**src/rtl/gray_sched_pkg.sv**
```systemverilog
// Shared definitions for the Gray-conversion scheduler: code width,
// requester limits, the registered result record and the round-robin pick.
package gray_sched_pkg;

  localparam int CODE_W   = 4;
  localparam int MAX_REQ  = 8;
  localparam int MAX_ID_W = 3;

  // Result record captured when a requester is accepted.
  typedef struct packed {
    logic [CODE_W-1:0]   bin;
    logic [CODE_W-1:0]   gray;
    logic [MAX_ID_W-1:0] id;
  } gray_result_t;

  // Round-robin search: first set bit of valid starting at ptr, ascending,
  // wrapping n_req-1 -> 0. Returns 0 when no bit is set; callers qualify
  // the result with their own "any request" term.
  function automatic logic [MAX_ID_W-1:0] rr_pick(
    input logic [MAX_REQ-1:0]  valid,
    input logic [MAX_ID_W-1:0] ptr,
    input int                  n_req
  );
    logic [MAX_ID_W-1:0] win;
    logic                found;
    logic [MAX_ID_W:0]   idx;
    win   = {MAX_ID_W{1'b0}};
    found = 1'b0;
    for (int k = 0; k < MAX_REQ; k++) begin
      idx = {1'b0, ptr} + (MAX_ID_W+1)'(k);
      if (idx >= (MAX_ID_W+1)'(n_req)) begin
        idx = idx - (MAX_ID_W+1)'(n_req);
      end else begin
        idx = idx;
      end
      if ((k < n_req) && !found && valid[idx[MAX_ID_W-1:0]]) begin
        win   = idx[MAX_ID_W-1:0];
        found = 1'b1;
      end else begin
        found = found;
      end
    end
    return win;
  endfunction

endpackage

```
**src/rtl/binary2gray.sv**
```systemverilog
// 4-bit combinational binary-to-Gray converter: gray = bin ^ (bin >> 1).
module binary2gray
  import gray_sched_pkg::*;
(
  input  logic [CODE_W-1:0] bin,
  output logic [CODE_W-1:0] gray
);

  assign gray = bin ^ {1'b0, bin[CODE_W-1:1]};

endmodule

```
**src/rtl/gray_conv_scheduler.sv**
```systemverilog
// Round-robin scheduler sharing one binary-to-Gray converter among N_REQ
// requesters. One-deep result register with valid/ready output and a
// saturating count of results taken downstream.
module gray_conv_scheduler
  import gray_sched_pkg::*;
#(
  parameter int N_REQ = 4,
  parameter int ID_W  = $clog2(N_REQ),
  parameter int CNT_W = 16
) (
  input  logic                    clk,
  input  logic                    rst,
  input  logic [N_REQ-1:0]        req_valid,
  input  logic [CODE_W*N_REQ-1:0] req_bin,
  output logic [N_REQ-1:0]        req_ready,
  output logic                    out_valid,
  input  logic                    out_ready,
  output logic [CODE_W-1:0]       out_gray,
  output logic [CODE_W-1:0]       out_bin,
  output logic [ID_W-1:0]         out_id,
  output logic [CNT_W-1:0]        conv_cnt
);

  logic [ID_W-1:0]     rr_ptr_r;
  logic                valid_r;
  gray_result_t        result_r;
  logic [CNT_W-1:0]    cnt_r;

  logic [MAX_REQ-1:0]  valid_ext_s;
  logic [MAX_ID_W-1:0] ptr_ext_s;
  logic [MAX_ID_W-1:0] pick_s;
  logic [ID_W-1:0]     win_s;
  logic [ID_W-1:0]     ptr_next_s;
  logic                slot_free_s;
  logic                any_req_s;
  logic                accept_s;
  logic                drain_s;
  logic [CODE_W-1:0]   sel_bin_s;
  logic [CODE_W-1:0]   sel_gray_s;
  gray_result_t        next_s;
  logic                unused_pick_s;
  logic                unused_id_s;

  // Widen request vector and pointer to the package search width.
  always_comb begin
    valid_ext_s                 = {MAX_REQ{1'b0}};
    valid_ext_s[N_REQ-1:0]      = req_valid;
    ptr_ext_s                   = {MAX_ID_W{1'b0}};
    ptr_ext_s[ID_W-1:0]         = rr_ptr_r;
  end

  assign pick_s        = rr_pick(valid_ext_s, ptr_ext_s, N_REQ);
  assign win_s         = pick_s[ID_W-1:0];
  assign unused_pick_s = ^pick_s;

  // Handshake qualifiers: the slot frees when empty or draining this cycle.
  always_comb begin
    slot_free_s = !valid_r || out_ready;
    any_req_s   = |req_valid;
    accept_s    = !rst && slot_free_s && any_req_s;
    drain_s     = valid_r && out_ready;
  end

  // One-hot grant to the round-robin winner, only when it can be accepted.
  always_comb begin
    req_ready = {N_REQ{1'b0}};
    for (int i = 0; i < N_REQ; i++) begin
      req_ready[i] = accept_s && (win_s == ID_W'(i));
    end
  end

  // Route the winner's code to the shared converter.
  always_comb begin
    sel_bin_s = {CODE_W{1'b0}};
    for (int i = 0; i < N_REQ; i++) begin
      sel_bin_s = (win_s == ID_W'(i)) ? req_bin[CODE_W*i +: CODE_W] : sel_bin_s;
    end
  end

  binary2gray u_binary2gray (
    .bin  (sel_bin_s),
    .gray (sel_gray_s)
  );

  // Assemble the result record and the pointer following the winner.
  always_comb begin
    next_s.bin  = sel_bin_s;
    next_s.gray = sel_gray_s;
    next_s.id   = {MAX_ID_W{1'b0}};
    next_s.id[ID_W-1:0] = win_s;
    if (win_s == ID_W'(N_REQ-1)) begin
      ptr_next_s = {ID_W{1'b0}};
    end else begin
      ptr_next_s = win_s + ID_W'(1);
    end
  end

  // Result register and round-robin pointer: load on accept, clear valid on drain.
  always_ff @(posedge clk) begin
    if (rst) begin
      valid_r       <= 1'b0;
      result_r.bin  <= {CODE_W{1'b0}};
      result_r.gray <= {CODE_W{1'b0}};
      result_r.id   <= {MAX_ID_W{1'b0}};
      rr_ptr_r      <= {ID_W{1'b0}};
    end else if (accept_s) begin
      valid_r  <= 1'b1;
      result_r <= next_s;
      rr_ptr_r <= ptr_next_s;
    end else if (drain_s) begin
      valid_r  <= 1'b0;
      result_r <= result_r;
      rr_ptr_r <= rr_ptr_r;
    end else begin
      valid_r  <= valid_r;
      result_r <= result_r;
      rr_ptr_r <= rr_ptr_r;
    end
  end

  // Saturating count of results taken downstream.
  always_ff @(posedge clk) begin
    if (rst) begin
      cnt_r <= {CNT_W{1'b0}};
    end else if (drain_s && (cnt_r != {CNT_W{1'b1}})) begin
      cnt_r <= cnt_r + CNT_W'(1);
    end else begin
      cnt_r <= cnt_r;
    end
  end

  assign unused_id_s = ^result_r.id;
  assign out_valid   = valid_r;
  assign out_gray    = result_r.gray;
  assign out_bin     = result_r.bin;
  assign out_id      = result_r.id[ID_W-1:0];
  assign conv_cnt    = cnt_r;

endmodule

```
**config.mk**
```make
export PLATFORM = ihp-sg13g2
export DESIGN_NAME = gray_conv_scheduler
export DESIGN_NICKNAME = d
export VERILOG_FILES = /design/src/rtl/gray_sched_pkg.sv /design/src/rtl/binary2gray.sv /design/src/rtl/gray_conv_scheduler.sv
export SDC_FILE = /design/constraint.sdc
export NUM_CORES = 1
export LEC_CHECK = 0
export ABC_AREA = 0
export BUFFER_PORTS_ARGS = -buffer_cell sg13g2_buf_1
export CELL_PAD_IN_SITES_DETAIL_PLACEMENT = 0
export CELL_PAD_IN_SITES_GLOBAL_PLACEMENT = 1
export CORE_MARGIN = 20
export CORE_UTILIZATION = 45
export DETAILED_ROUTE_END_ITERATION = 16
export PLACE_DENSITY_LB_ADDON = 0.05
export SLEW_MARGIN = 10
export SYNTH_ARGS = -nofsm -noshare
export SYNTH_HDL_FRONTEND = slang
export SYNTH_HIERARCHICAL = 1
export SYNTH_SLANG_ARGS = --single-unit
```
**constraint.sdc**
```tcl
create_clock -name clk -period 2.4 [get_ports clk]
set_input_delay 0 -clock clk [delete_from_list [all_inputs] [get_ports clk]]
set_output_delay 0 -clock clk [all_outputs]
set_load 0.1 [all_outputs]
```
==> impl_metrics.py, run 1 <==
metrics = {
    "sta": {
        "finalSetupTns_ps": 0,
        "hold_violations": 0,
        "timing.final.crit_share_pct": 76.7,
        "layout_min_cycle_time_ps": 1840,
        "rsz0062_at_grt": "false",
        "relSlewSlack_pct": 82.5,
        "finalSetupViolCount": 0,
        "finClkSkew_ps": 2.92,
        "worst_pin_slew_ps": 439,
        "max_freq_mhz": 543,
        "drv_slew": 0,
        "drv_fanout": 0,
    },
    "floorplanning": {
        "row_count": 22,
        "die_y_microns": 127,
        "core-area_sq_um": 7190,
        "ios": 54,
        "nWellTaps": 0,
        "die-area_sq_um": 16100,
        "die_x_microns": 127,
        "initial_utilization_pct": 47.2,
    },
    "clock_tree": {
        "postCtsSetupBuffers": 0,
        "numCtsBuffers": 9,
        "clock_latency_ps": 210,
        "cts.path.max_buffers": 2,
        "cts.sinks": 29,
        "clock_tree.root_cell": "buf_4",
        "tritoncts": "built",
        "htreeDepth": 3,
        "clkTransAtPathRegs_ps": 40,
    },
    "grt": {
        "grt_pass1_wl_microns": 10900,
        "antenna_found_initial": 0,
        "grt-ovfl-total": 0,
        "grt_usage_pct": 6.20,
        "grt_pass1_vias": 1789,
        "grt_max_degree": 9,
    },
    "critical_path": {
        "rr_startpoint": "rr_ptr_r[1]",
        "startpoint": "rr_ptr_r[1]",
        "cp.required_ps": 2400,
        "cp.depth": 7,
        "crit_chain": "nand2b_1, a21o_1, and3_1, buf_1, nand2_1, nor3_1, buf_1",
        "cp_max_fo": 8,
        "cpMaxStageDelayCell": "buf_1",
        "cp_data_arrival_time_ps": 1840,
        "crit_type": "register to output pin",
        "endpoint_kind": "output pin",
        "critPathLaunchType": "register",
        "cp_top_family": "simple AND/OR/NAND/NOR gates",
        "cpPeakStageDelay_ps": 370,
        "cp_num_buf_inv": 2,
        "reg2reg_depth": 8,
        "path_common_cell": "buf_1",
    },
    "run_status": {
        "status": "finished, final reports clean",
    },
    "place": {
        "place_congestion": 0.553,
        "dp_hpwl_microns": 5660,
        "portBuffers": 53,
        "place_inst": 296,
    },
    "final_layout": {
        "syn2layout_area_growth_pct": 19.9,
        "multiInputGateArea_sq_um": 1750,
        "drive_gt1_share_pct": 4.53,
        "layoutNonFillerInstCount": 309,
        "nNetsFinal": 331,
        "num-fill-cells": 444,
        "n_antenna_cell": 0,
        "seq_area_sq_um": 1420,
    },
    "logic_synthesis": {
        "avgSynthCellArea_sq_um": 15.6,
        "yosys_warnings": 4,
        "synth.largest_area_cell": "dfrbpq_1",
        "synth_seq_cells": 29,
        "yosys-top-cells-area": "dfrbpq_1 42%, nand4_1 5.1%, a21oi_1 5.1%",
        "syn_inst": 217,
        "synth.distinct_cells": 33,
        "synth_flop_cell": "dfrbpq_1",
        "yosysSeqAreaShare_pct": 41.9,
        "syn_area_sq_um": 3390,
        "synth_top_cell_area_share_pct": 41.9,
    },
    "detailed_routing": {
        "drt_pre_antenna_iters": 4,
        "wl_microns": 6910,
        "drc": 0,
        "vias_per_cell": 5.71,
        "drt-initial-drc-count": 70,
        "dr_total_vias": 1763,
        "ant_nets": 0,
        "wl_per_cell_microns": 22.4,
    },
    "flow_run": {
        "cap_violations": 0,
    },
    "power_and_ir_drop": {
        "p_per_area_nw_per_um2": 309,
        "peakVddDrop_v": 0.00271,
        "p_leak_nw": 202,
    },
    "min_path": {
        "hold-path-cell-count": 3,
        "worstHoldStart": "req_bin[8]",
        "min_path_type": "primary input to register",
    },
}
per-stage QoR:
step	worst slack [ps]	area (sq um)	hold slack (ps)	power [mW]	util, %
3_3_place_gp	794	3900	221	1.00	54.3
5_1_grt	386	4070	24.5	1.30	56.6
6_report	559	4070	30.0	1.26	56.6
4_1_cts	542	4070	20.3	1.27	56.6
2_1_floorplan	347	3590	153	0.957	-
3_5_place_dp	784	3900	221	1.00	54.3
power breakdown:
| part | total [mW] | switching, mW | internal [mW] |
|---|---|---|---|
| Combinational | 0.283 | 0.210 | 0.0729 |
| Sequential | 0.710 | 0.0129 | 0.697 |
| Clock | 0.262 | 0.121 | 0.141 |
final cells by class:
type / count / area share (%)
flip-flops and latches: 29 / 34.9
tie cells: 29 / 5.18
repair buffers: 66 / 12.0
clock inverters: 3 / 0.402
inverters: 10 / 1.34
multi-input cells: 163 / 42.9
clock buffers: 9 / 3.21
worst min-delay path, delay by kind of cell:
kind / cells / cell delay [ps]
and+or+nand+nor: 2 / 130
buffers and inverters: 1 / 60
final timing paths:
path,end,slack (ps)
setup / recovery,req_ready[3],560
hold reg to reg,out_gray[0],290
hold / removal,out_bin[0],30
setup reg to reg,out_gray[2],770
cells by family (layout without fill, tap and decap cells):
| group | after synthesis | in the layout | share of synthesized area [%] |
|---|---|---|---|
| multiplexers | 6 | 6 | 5.56 |
| flip-flops | 29 | 29 | 41.9 |
| AND/OR/NAND/NOR | 107 | 107 | 30.1 |
| other | 1 | 29 | 0.214 |
| XOR/XNOR | 6 | 6 | 2.57 |
| buffers and inverters | 24 | 88 | 6.42 |
| AO/OA/AOI/OAI | 44 | 44 | 13.2 |
cell usage after synthesis, drive strengths merged (4+ instances only):
cell type / count
a21o: 6
a21oi: 19
a221oi: 5
buf: 14
dfrbpq: 29
inv: 10
mux4: 4
nand2: 19
nand2b: 6
nand3: 12
nand4: 16
nor2: 11
nor2b: 8
nor3: 14
o21ai: 14
or2: 4
or3: 6
sequential cells by signal (all words and copies together), names as in the netlist:
name,count
out_gray,4
conv_cnt,16
rr_ptr_r,2
out_bin,4
out_valid,1
out_id,2
metal layers:
metal / global-route usage, % / wire [microns] / vias up / part of all wire [%]
Metal5: 0 / 0 / - / 0
Metal4: 0.209 / 181 / 0 / 2.6
Metal3: 9.57 / 3070 / 37 / 44
Metal2: 15.8 / 3660 / 766 / 53
Metal1: - / - / 960 / -
what timing repair did:
item                                   4_1_cts  5_1_grt
hold buffers                                 1        0
resized for setup                            0        0
endpoints found under the hold margin        2        0
cell usage in the layout, fill, tap and decap left out, drive strengths merged, types with 4 or more instances in the layout:
master | Yosys | layout
a21o | 6 | 6
a21oi | 19 | 19
a221oi | 5 | 5
buf | 14 | 74
dfrbpq | 29 | 29
inv | 10 | 13
mux4 | 4 | 4
nand2 | 19 | 19
nand2b | 6 | 6
nand3 | 12 | 12
nand4 | 16 | 16
nor2 | 11 | 11
nor2b | 8 | 8
nor3 | 14 | 14
o21ai | 14 | 14
or2 | 4 | 4
or3 | 6 | 6
tiehi | 1 | 29
(Power assumes the default switching activity.)
==> run 2, diff against run 1 <==
--- a/config.mk
+++ b/config.mk
@@ -5,12 +5,12 @@
 export SDC_FILE = /design/constraint.sdc
 export NUM_CORES = 1
 export LEC_CHECK = 0
-export ABC_AREA = 0
+export ABC_AREA = 1
 export BUFFER_PORTS_ARGS = -buffer_cell sg13g2_buf_1
 export CELL_PAD_IN_SITES_DETAIL_PLACEMENT = 0
 export CELL_PAD_IN_SITES_GLOBAL_PLACEMENT = 1
 export CORE_MARGIN = 20
-export CORE_UTILIZATION = 45
+export CORE_UTILIZATION = 36
 export DETAILED_ROUTE_END_ITERATION = 16
 export PLACE_DENSITY_LB_ADDON = 0.05
 export SLEW_MARGIN = 10
==> constraint.sdc (replaced) <==
create_clock -name clk -period 1.6 [get_ports clk]
set_input_delay 0 -clock clk [delete_from_list [all_inputs] [get_ports clk]]
set_output_delay 0 -clock clk [all_outputs]
set_load 0.1 [all_outputs]
==> impl_metrics.py, run 2 <==
metrics = {
    "run_status": {
        "status": "finished, violations left",
        "violations": "setup timing",
    },
    "final_layout": {
        "nNetsFinal": 409,
        "drive_gt1_share_pct": 22.8,
        "layout_common_cells": "93 x buf_1, 38 x nand2_1, 30 x nand2_2",
        "fin_area_sq_um": 4700,
        "final_common_cell": "buf_1",
        "n_antenna_cell": 0,
        "largest_reg_flops": 16,
        "syn2layout_area_growth_pct": 43.5,
    },
    "sta": {
        "drv_fanout": 0,
        "rsz0062_at_grt": "true",
        "worst_pin_slew_ps": 436,
        "drv_slew": 0,
        "layout_min_cycle_time_ps": 1680,
        "finClkSkew_ps": 6.95,
        "setup_ws_ps": -80.7,
        "relSlewSlack_pct": 82.6,
        "timing.final.crit_share_pct": 105,
        "max_freq_mhz": 595,
        "hold_violations": 0,
        "hold_slack_ps": 16.5,
        "finalSetupViolCount": 4,
    },
    "logic_synthesis": {
        "synth_top_cells_by_count": "65 x nand2_1, 29 x dfrbpq_1, 28 x inv_1, 26 x a21oi_1",
        "synth_flop_cell": "dfrbpq_1",
        "yosys-top-cells-area": "dfrbpq_1 43%, nand2_1 14%, a21oi_1 7.2%",
        "yosysSeqAreaShare_pct": 43.4,
        "yosys_warnings": 4,
        "synth_seq_cells": 29,
        "avgSynthCellArea_sq_um": 13.1,
        "syn_area_sq_um": 3280,
        "synth.largest_area_cell": "dfrbpq_1",
        "yosysMostFrequentCell": "nand2_1",
        "synth.distinct_cells": 23,
        "syn_inst": 251,
        "synth_top_cell_area_share_pct": 43.4,
    },
    "grt": {
        "grt_max_degree": 9,
        "grt_pass1_vias": 1960,
        "grt-ovfl-total": 0,
        "grt_pass1_wl_microns": 11300,
        "antenna_found_initial": 0,
        "grt_usage_pct": 5.61,
    },
    "floorplanning": {
        "die-area_sq_um": 18300,
        "row_count": 24,
        "nWellTaps": 0,
        "core-area_sq_um": 8620,
        "die_x_microns": 135,
        "ios": 54,
        "initial_utilization_pct": 38.0,
        "die_y_microns": 135,
    },
    "detailed_routing": {
        "wl_metal4_microns": 105,
        "dr_total_vias": 1904,
        "vias_per_cell": 4.88,
        "drt-initial-drc-count": 101,
        "wirelength_metal2_microns": 3960,
        "wl_metal3_microns": 3270,
        "drc": 0,
        "drt_pre_antenna_iters": 4,
        "ant_nets": 0,
        "wl_microns": 7330,
        "wl_per_cell_microns": 18.8,
    },
    "clock_tree": {
        "htreeDepth": 3,
        "clock_tree.root_cell": "buf_4",
        "clock_latency_ps": 220,
        "numCtsBuffers": 9,
        "ctsHoldBuffers": 0,
        "clkTransAtPathRegs_ps": 40,
        "tritoncts": "built",
        "cts.path.max_buffers": 2,
        "cts.sinks": 29,
    },
    "place": {
        "dp_hpwl_microns": 5540,
        "dpl-instance-area_sq_um": 4140,
        "place_congestion": 0.549,
        "portBuffers": 53,
    },
    "min_path": {
        "worstHoldStart": "rst",
        "hold-path-cell-count": 2,
        "hold_end": "conv_cnt[2]",
        "min_path_type": "primary input to register",
    },
    "critical_path": {
        "cp_data_arrival_time_ps": 1770,
        "rr_endpoint": "out_gray[3]",
        "cp.required_ps": 1690,
        "endpoint_kind": "register",
        "reg2reg_depth": 18,
        "cp_max_fo": 8,
        "rr_startpoint": "rr_ptr_r[0]",
        "ff2ff_setup_slack_ps": -80,
        "critPathLaunchType": "register",
        "crit_type": "register to register",
    },
    "power_and_ir_drop": {
        "peakVddDrop_v": 0.0170,
        "p_per_area_nw_per_um2": 723,
        "p_leak_nw": 260,
    },
    "flow_run": {
        "cap_violations": 0,
    },
}
[run 2: cell types whose count changed after synthesis, moves of 6 or more]
cell     change
nor3_1       -7
a21oi_1      +7
nand4_1     -14
inv_1       +18
nand3_1     +10
nand2_1     +46
or3_1        -6
nor2_1      +12
a21o_1       -6
[run 2: stage by stage]
stage | util [%] | power (mW) | TNS [ps] | setup slack, ps | std cells
after global routing | 54.5 | 3.60 | -1630 | -236 | 390
after detailed placement | 48.0 | 2.63 | -385 | -122 | 357
final | 54.5 | 3.40 | -257 | -80.7 | 390
after global placement | 48.0 | 2.63 | -209 | -76.2 | 357
after floorplan | - | 2.28 | -325 | -63.8 | 279
after CTS | 50.7 | 3.14 | -89.0 | -32.1 | 375
[run 2: worst max path at each step]
stage | from | to | slack [ps] | cells after the start
finish | rr_ptr_r[0] | out_gray[3] | -80 | 18
global route | rr_ptr_r[0] | out_gray[2] | -240 | 18
CTS | rr_ptr_r[0] | out_gray[1] | -30 | 14
detailed placement | rr_ptr_r[0] | out_gray[1] | -120 | 15
global placement | rr_ptr_r[0] | out_gray[1] | -80 | 15
floorplan | conv_cnt[1] | conv_cnt[9] | -60 | 12
[run 2: critical path, stage by stage (launching register included)]
cell      delay, ps
dfrbpq_2        200
buf_8            90
o21ai_1         170
nand2_2          90
nand2_2          60
buf_2            80
buf_1            60
nor2_1           30
nand2_1          40
nand2_2         100
buf_4           100
nor2b_2          70
nand2_1          80
nand2_2          40
or2_1            90
buf_1            70
buf_1            60
inv_1            30
o21ai_1          80
[run 2: routing by layer]
metal | up-vias | GRT usage (%) | part of all wire (%)
Metal1 | 1069 | - | -
Metal2 | 815 | 13.9 | 54
Metal3 | 20 | 9.14 | 45
Metal4 | 0 | 0 | 1.4
Metal5 | - | 0 | 0
[run 2: repair_timing]
action / CTS / global route
pin swaps: 18 / 28
resized for setup: 12 / 47
setup buffers: 3 / 16
endpoints found under the setup margin: 5 / 28
[run 2: cell type report]
| type | instances | area (sq um) |
|---|---|---|
| tie | 29 | 210 |
| sequential | 29 | 1430 |
| inverter | 29 | 172 |
| fill | 545 | 3920 |
| timing repair buffer | 106 | 962 |
| clock inverter | 3 | 16.3 |
| clock buffer | 12 | 152 |
| multi-input combinational | 182 | 1760 |
[run 2: cells by family (layout without fill, tap and decap cells)]
group                  Yosys count  in the layout  synth area share [%]
AO/OA/AOI/OAI                   38             38                  10.5
buffers and inverters           39            150                  8.42
AND/OR/NAND/NOR                135            135                  33.5
flip-flops                      29             29                  43.4
other                            1             29                 0.221
XOR/XNOR                         9              9                  3.99
[run 2: report_power, final]
part           internal (mW)  switching, mW  total [mW]
Combinational          0.683           1.11        1.79
Clock                  0.232          0.197       0.430
Sequential              1.14         0.0347        1.18
Total                   2.06           1.34        3.40
==> run 3, diff against run 2 <==
--- a/config.mk
+++ b/config.mk
@@ -16,5 +16,4 @@
 export SLEW_MARGIN = 10
 export SYNTH_ARGS = -nofsm -noshare
 export SYNTH_HDL_FRONTEND = slang
-export SYNTH_HIERARCHICAL = 1
 export SYNTH_SLANG_ARGS = --single-unit
==> impl_metrics.py, run 3 <==
metrics = {
    "power_and_ir_drop": {
        "p_per_area_nw_per_um2": 633,
        "pwr-share-seq_pct": 39.9,
        "p_clk_share_pct": 10.4,
        "swShare_pct": 41.1,
        "comb_power_share_pct": 49.7,
        "p_leak_nw": 274,
        "peakVddDrop_v": 0.00620,
        "power.internal_mw": 1.67,
        "power_mw": 2.84,
        "p_sw_mw": 1.17,
    },
    "run_status": {
        "status": "finished, final reports clean",
    },
    "detailed_routing": {
        "wl_metal3_microns": 2950,
        "vias_per_cell": 4.75,
        "drt_pre_antenna_iters": 4,
        "drt-initial-drc-count": 57,
        "dr_total_vias": 1843,
        "wirelength_metal2_microns": 4060,
        "ant_nets": 0,
        "wl_microns": 7030,
        "wl_metal4_microns": 25,
        "drc": 0,
        "wl_per_cell_microns": 18.1,
    },
    "logic_synthesis": {
        "yosysSeqAreaShare_pct": 41.4,
        "synth_top_cells_by_count": "73 x nand2_1, 34 x nor2_1, 28 x dfrbpq_1, 27 x inv_1, 27 x nand3_1",
        "yosys_warnings": 1,
        "avgSynthCellArea_sq_um": 12.5,
        "yosys-top-cells-area": "dfrbpq_1 41%, nand2_1 16%, nor2_1 7.5%",
        "yosysMostFrequentCell": "nand2_1",
        "synth_flop_cell": "dfrbpq_1",
        "synth_seq_cells": 28,
        "synth.distinct_cells": 24,
        "syn_area_sq_um": 3310,
        "synth.largest_area_cell": "dfrbpq_1",
        "synth_top_cell_area_share_pct": 41.4,
        "syn_inst": 265,
    },
    "clock_tree": {
        "ctsHoldBuffers": 0,
        "clock_tree.root_cell": "buf_4",
        "clock_latency_ps": 200,
        "cts.path.max_buffers": 2,
        "numCtsBuffers": 5,
        "cts.sinks": 28,
        "tritoncts": "built",
        "htreeDepth": 2,
        "clkTransAtPathRegs_ps": 50,
    },
    "grt": {
        "grt_usage_pct": 5.35,
        "grt_pass1_vias": 1911,
        "grt_pass1_wl_microns": 11100,
        "grt-ovfl-total": 0,
        "antenna_found_initial": 0,
        "grt_max_degree": 9,
    },
    "place": {
        "portBuffers": 53,
        "dp_hpwl_microns": 5750,
        "place_inst": 364,
        "place_congestion": 0.554,
    },
    "critical_path": {
        "endpoint_kind": "register",
        "cp_data_arrival_time_ps": 1670,
        "cp_top_family": "simple AND/OR/NAND/NOR gates",
        "critPathLaunchType": "register",
        "crit_chain": "inv_2, nor3_2, nand4_1, nor3_2, nand3_1, nor3_2, nand3_1, buf_4, buf_8, buf_1, a21oi_1, nor2_1",
        "crit_type": "register to register",
        "path_common_cell": "nor3_2",
        "cp.required_ps": 1690,
        "cpMaxStageDelayCell": "dfrbpq_2",
        "cpPeakStageDelay_ps": 200,
        "cp_max_fo": 6,
        "cp_num_buf_inv": 4,
    },
    "final_layout": {
        "final_common_cell": "buf_1",
        "syn2layout_area_growth_pct": 35.5,
        "nNetsFinal": 410,
        "largest_reg_flops": 16,
        "layoutNonFillerInstCount": 388,
        "n_antenna_cell": 0,
        "drive_gt1_share_pct": 16.8,
        "layout_common_cells": "85 x buf_1, 60 x nand2_1, 28 x tiehi",
    },
    "sta": {
        "drv_fanout": 0,
        "finalSetupViolCount": 0,
        "relSlewSlack_pct": 83.0,
        "worst_pin_slew_ps": 427,
        "layout_min_cycle_time_ps": 1580,
        "max_freq_mhz": 635,
        "hold_violations": 0,
        "finClkSkew_ps": 1.92,
        "timing.final.crit_share_pct": 98.5,
        "drv_slew": 0,
        "rsz0062_at_grt": "true",
    },
    "floorplanning": {
        "die_x_microns": 136,
        "ios": 54,
        "initial_utilization_pct": 38.2,
        "core-area_sq_um": 8670,
        "die_y_microns": 136,
        "nWellTaps": 0,
        "row_count": 24,
        "die-area_sq_um": 18500,
    },
    "min_path": {
        "min_path_type": "primary input to register",
    },
    "flow_run": {
        "cap_violations": 0,
    },
}
## run 3: per-layer routing
| layer | global-route usage (%) | share of wire (%) | vias to the layer above |
|---|---|---|---|
| Metal5 | 0 | 0 | - |
| Metal4 | 0 | 0.36 | 0 |
| Metal3 | 8.03 | 42 | 8 |
| Metal2 | 14.1 | 58 | 751 |
| Metal1 | - | - | 1084 |
## run 3: final timing paths
check | cells after the start | startpoint | endpoint | slack [ps]
min | 2 | rst | conv_cnt[12] | 10
max reg2reg | 12 | conv_cnt[2] | conv_cnt[6] | 20
min reg2reg | 2 | conv_cnt[15] | conv_cnt[15] | 300
max | 12 | conv_cnt[2] | conv_cnt[6] | 20
## run 3: power by group through the flow
stage	clock, mW	combinational (mW)	sequential, mW
final	0.297	1.41	1.13
after global placement	0	1.26	1.14
after CTS	0.311	1.26	1.13
after detailed placement	0	1.25	1.15
after floorplan	0	0.652	1.44
after global routing	0.339	1.53	1.14
## run 3: metrics by stage
| stage | area [sq um] | util (%) | worst slack (ps) | hold WS [ps] | setup TNS [ps] |
|---|---|---|---|---|---|
| finish | 4490 | 51.8 | 24.6 | 11.7 | 0 |
| global route | 4490 | 51.8 | -107 | 32.3 | -966 |
| CTS | 4230 | 48.9 | 5.22 | 13.6 | 0 |
| detailed placement | 4140 | 47.7 | 25.2 | 232 | 0 |
| global placement | 4140 | 47.7 | 32.0 | 232 | 0 |
| floorplan | 3540 | - | -159 | 143 | -945 |
## run 3: logic make-up (layout without fill, tap and decap cells)
logic type                after synthesis  after routing  share of synthesized area, %
and+or+nand+nor                       161            161                          39.2
buffers and inverters                  36            132                          6.90
DFF                                    28             28                          41.4
xor gates and xnor gates                8              8                          3.51
AOI/OAI and AO/OA                      31             31                          8.71
other                                   1             28                         0.219
## run 3: layout make-up
type	instances	area, sq um
clock buffer	8	94.3
fill	547	4180
inverter	28	156
multi-input combinational	200	1830
sequential	28	1380
tie	28	203
timing repair buffer	96	815
## run 3: what timing repair did
action	4_1_cts	5_1_grt
pin swaps	0	17
setup endpoints to repair	2	26
setup buffers	0	16
hold endpoints to repair	0	0
resized for setup	1	34
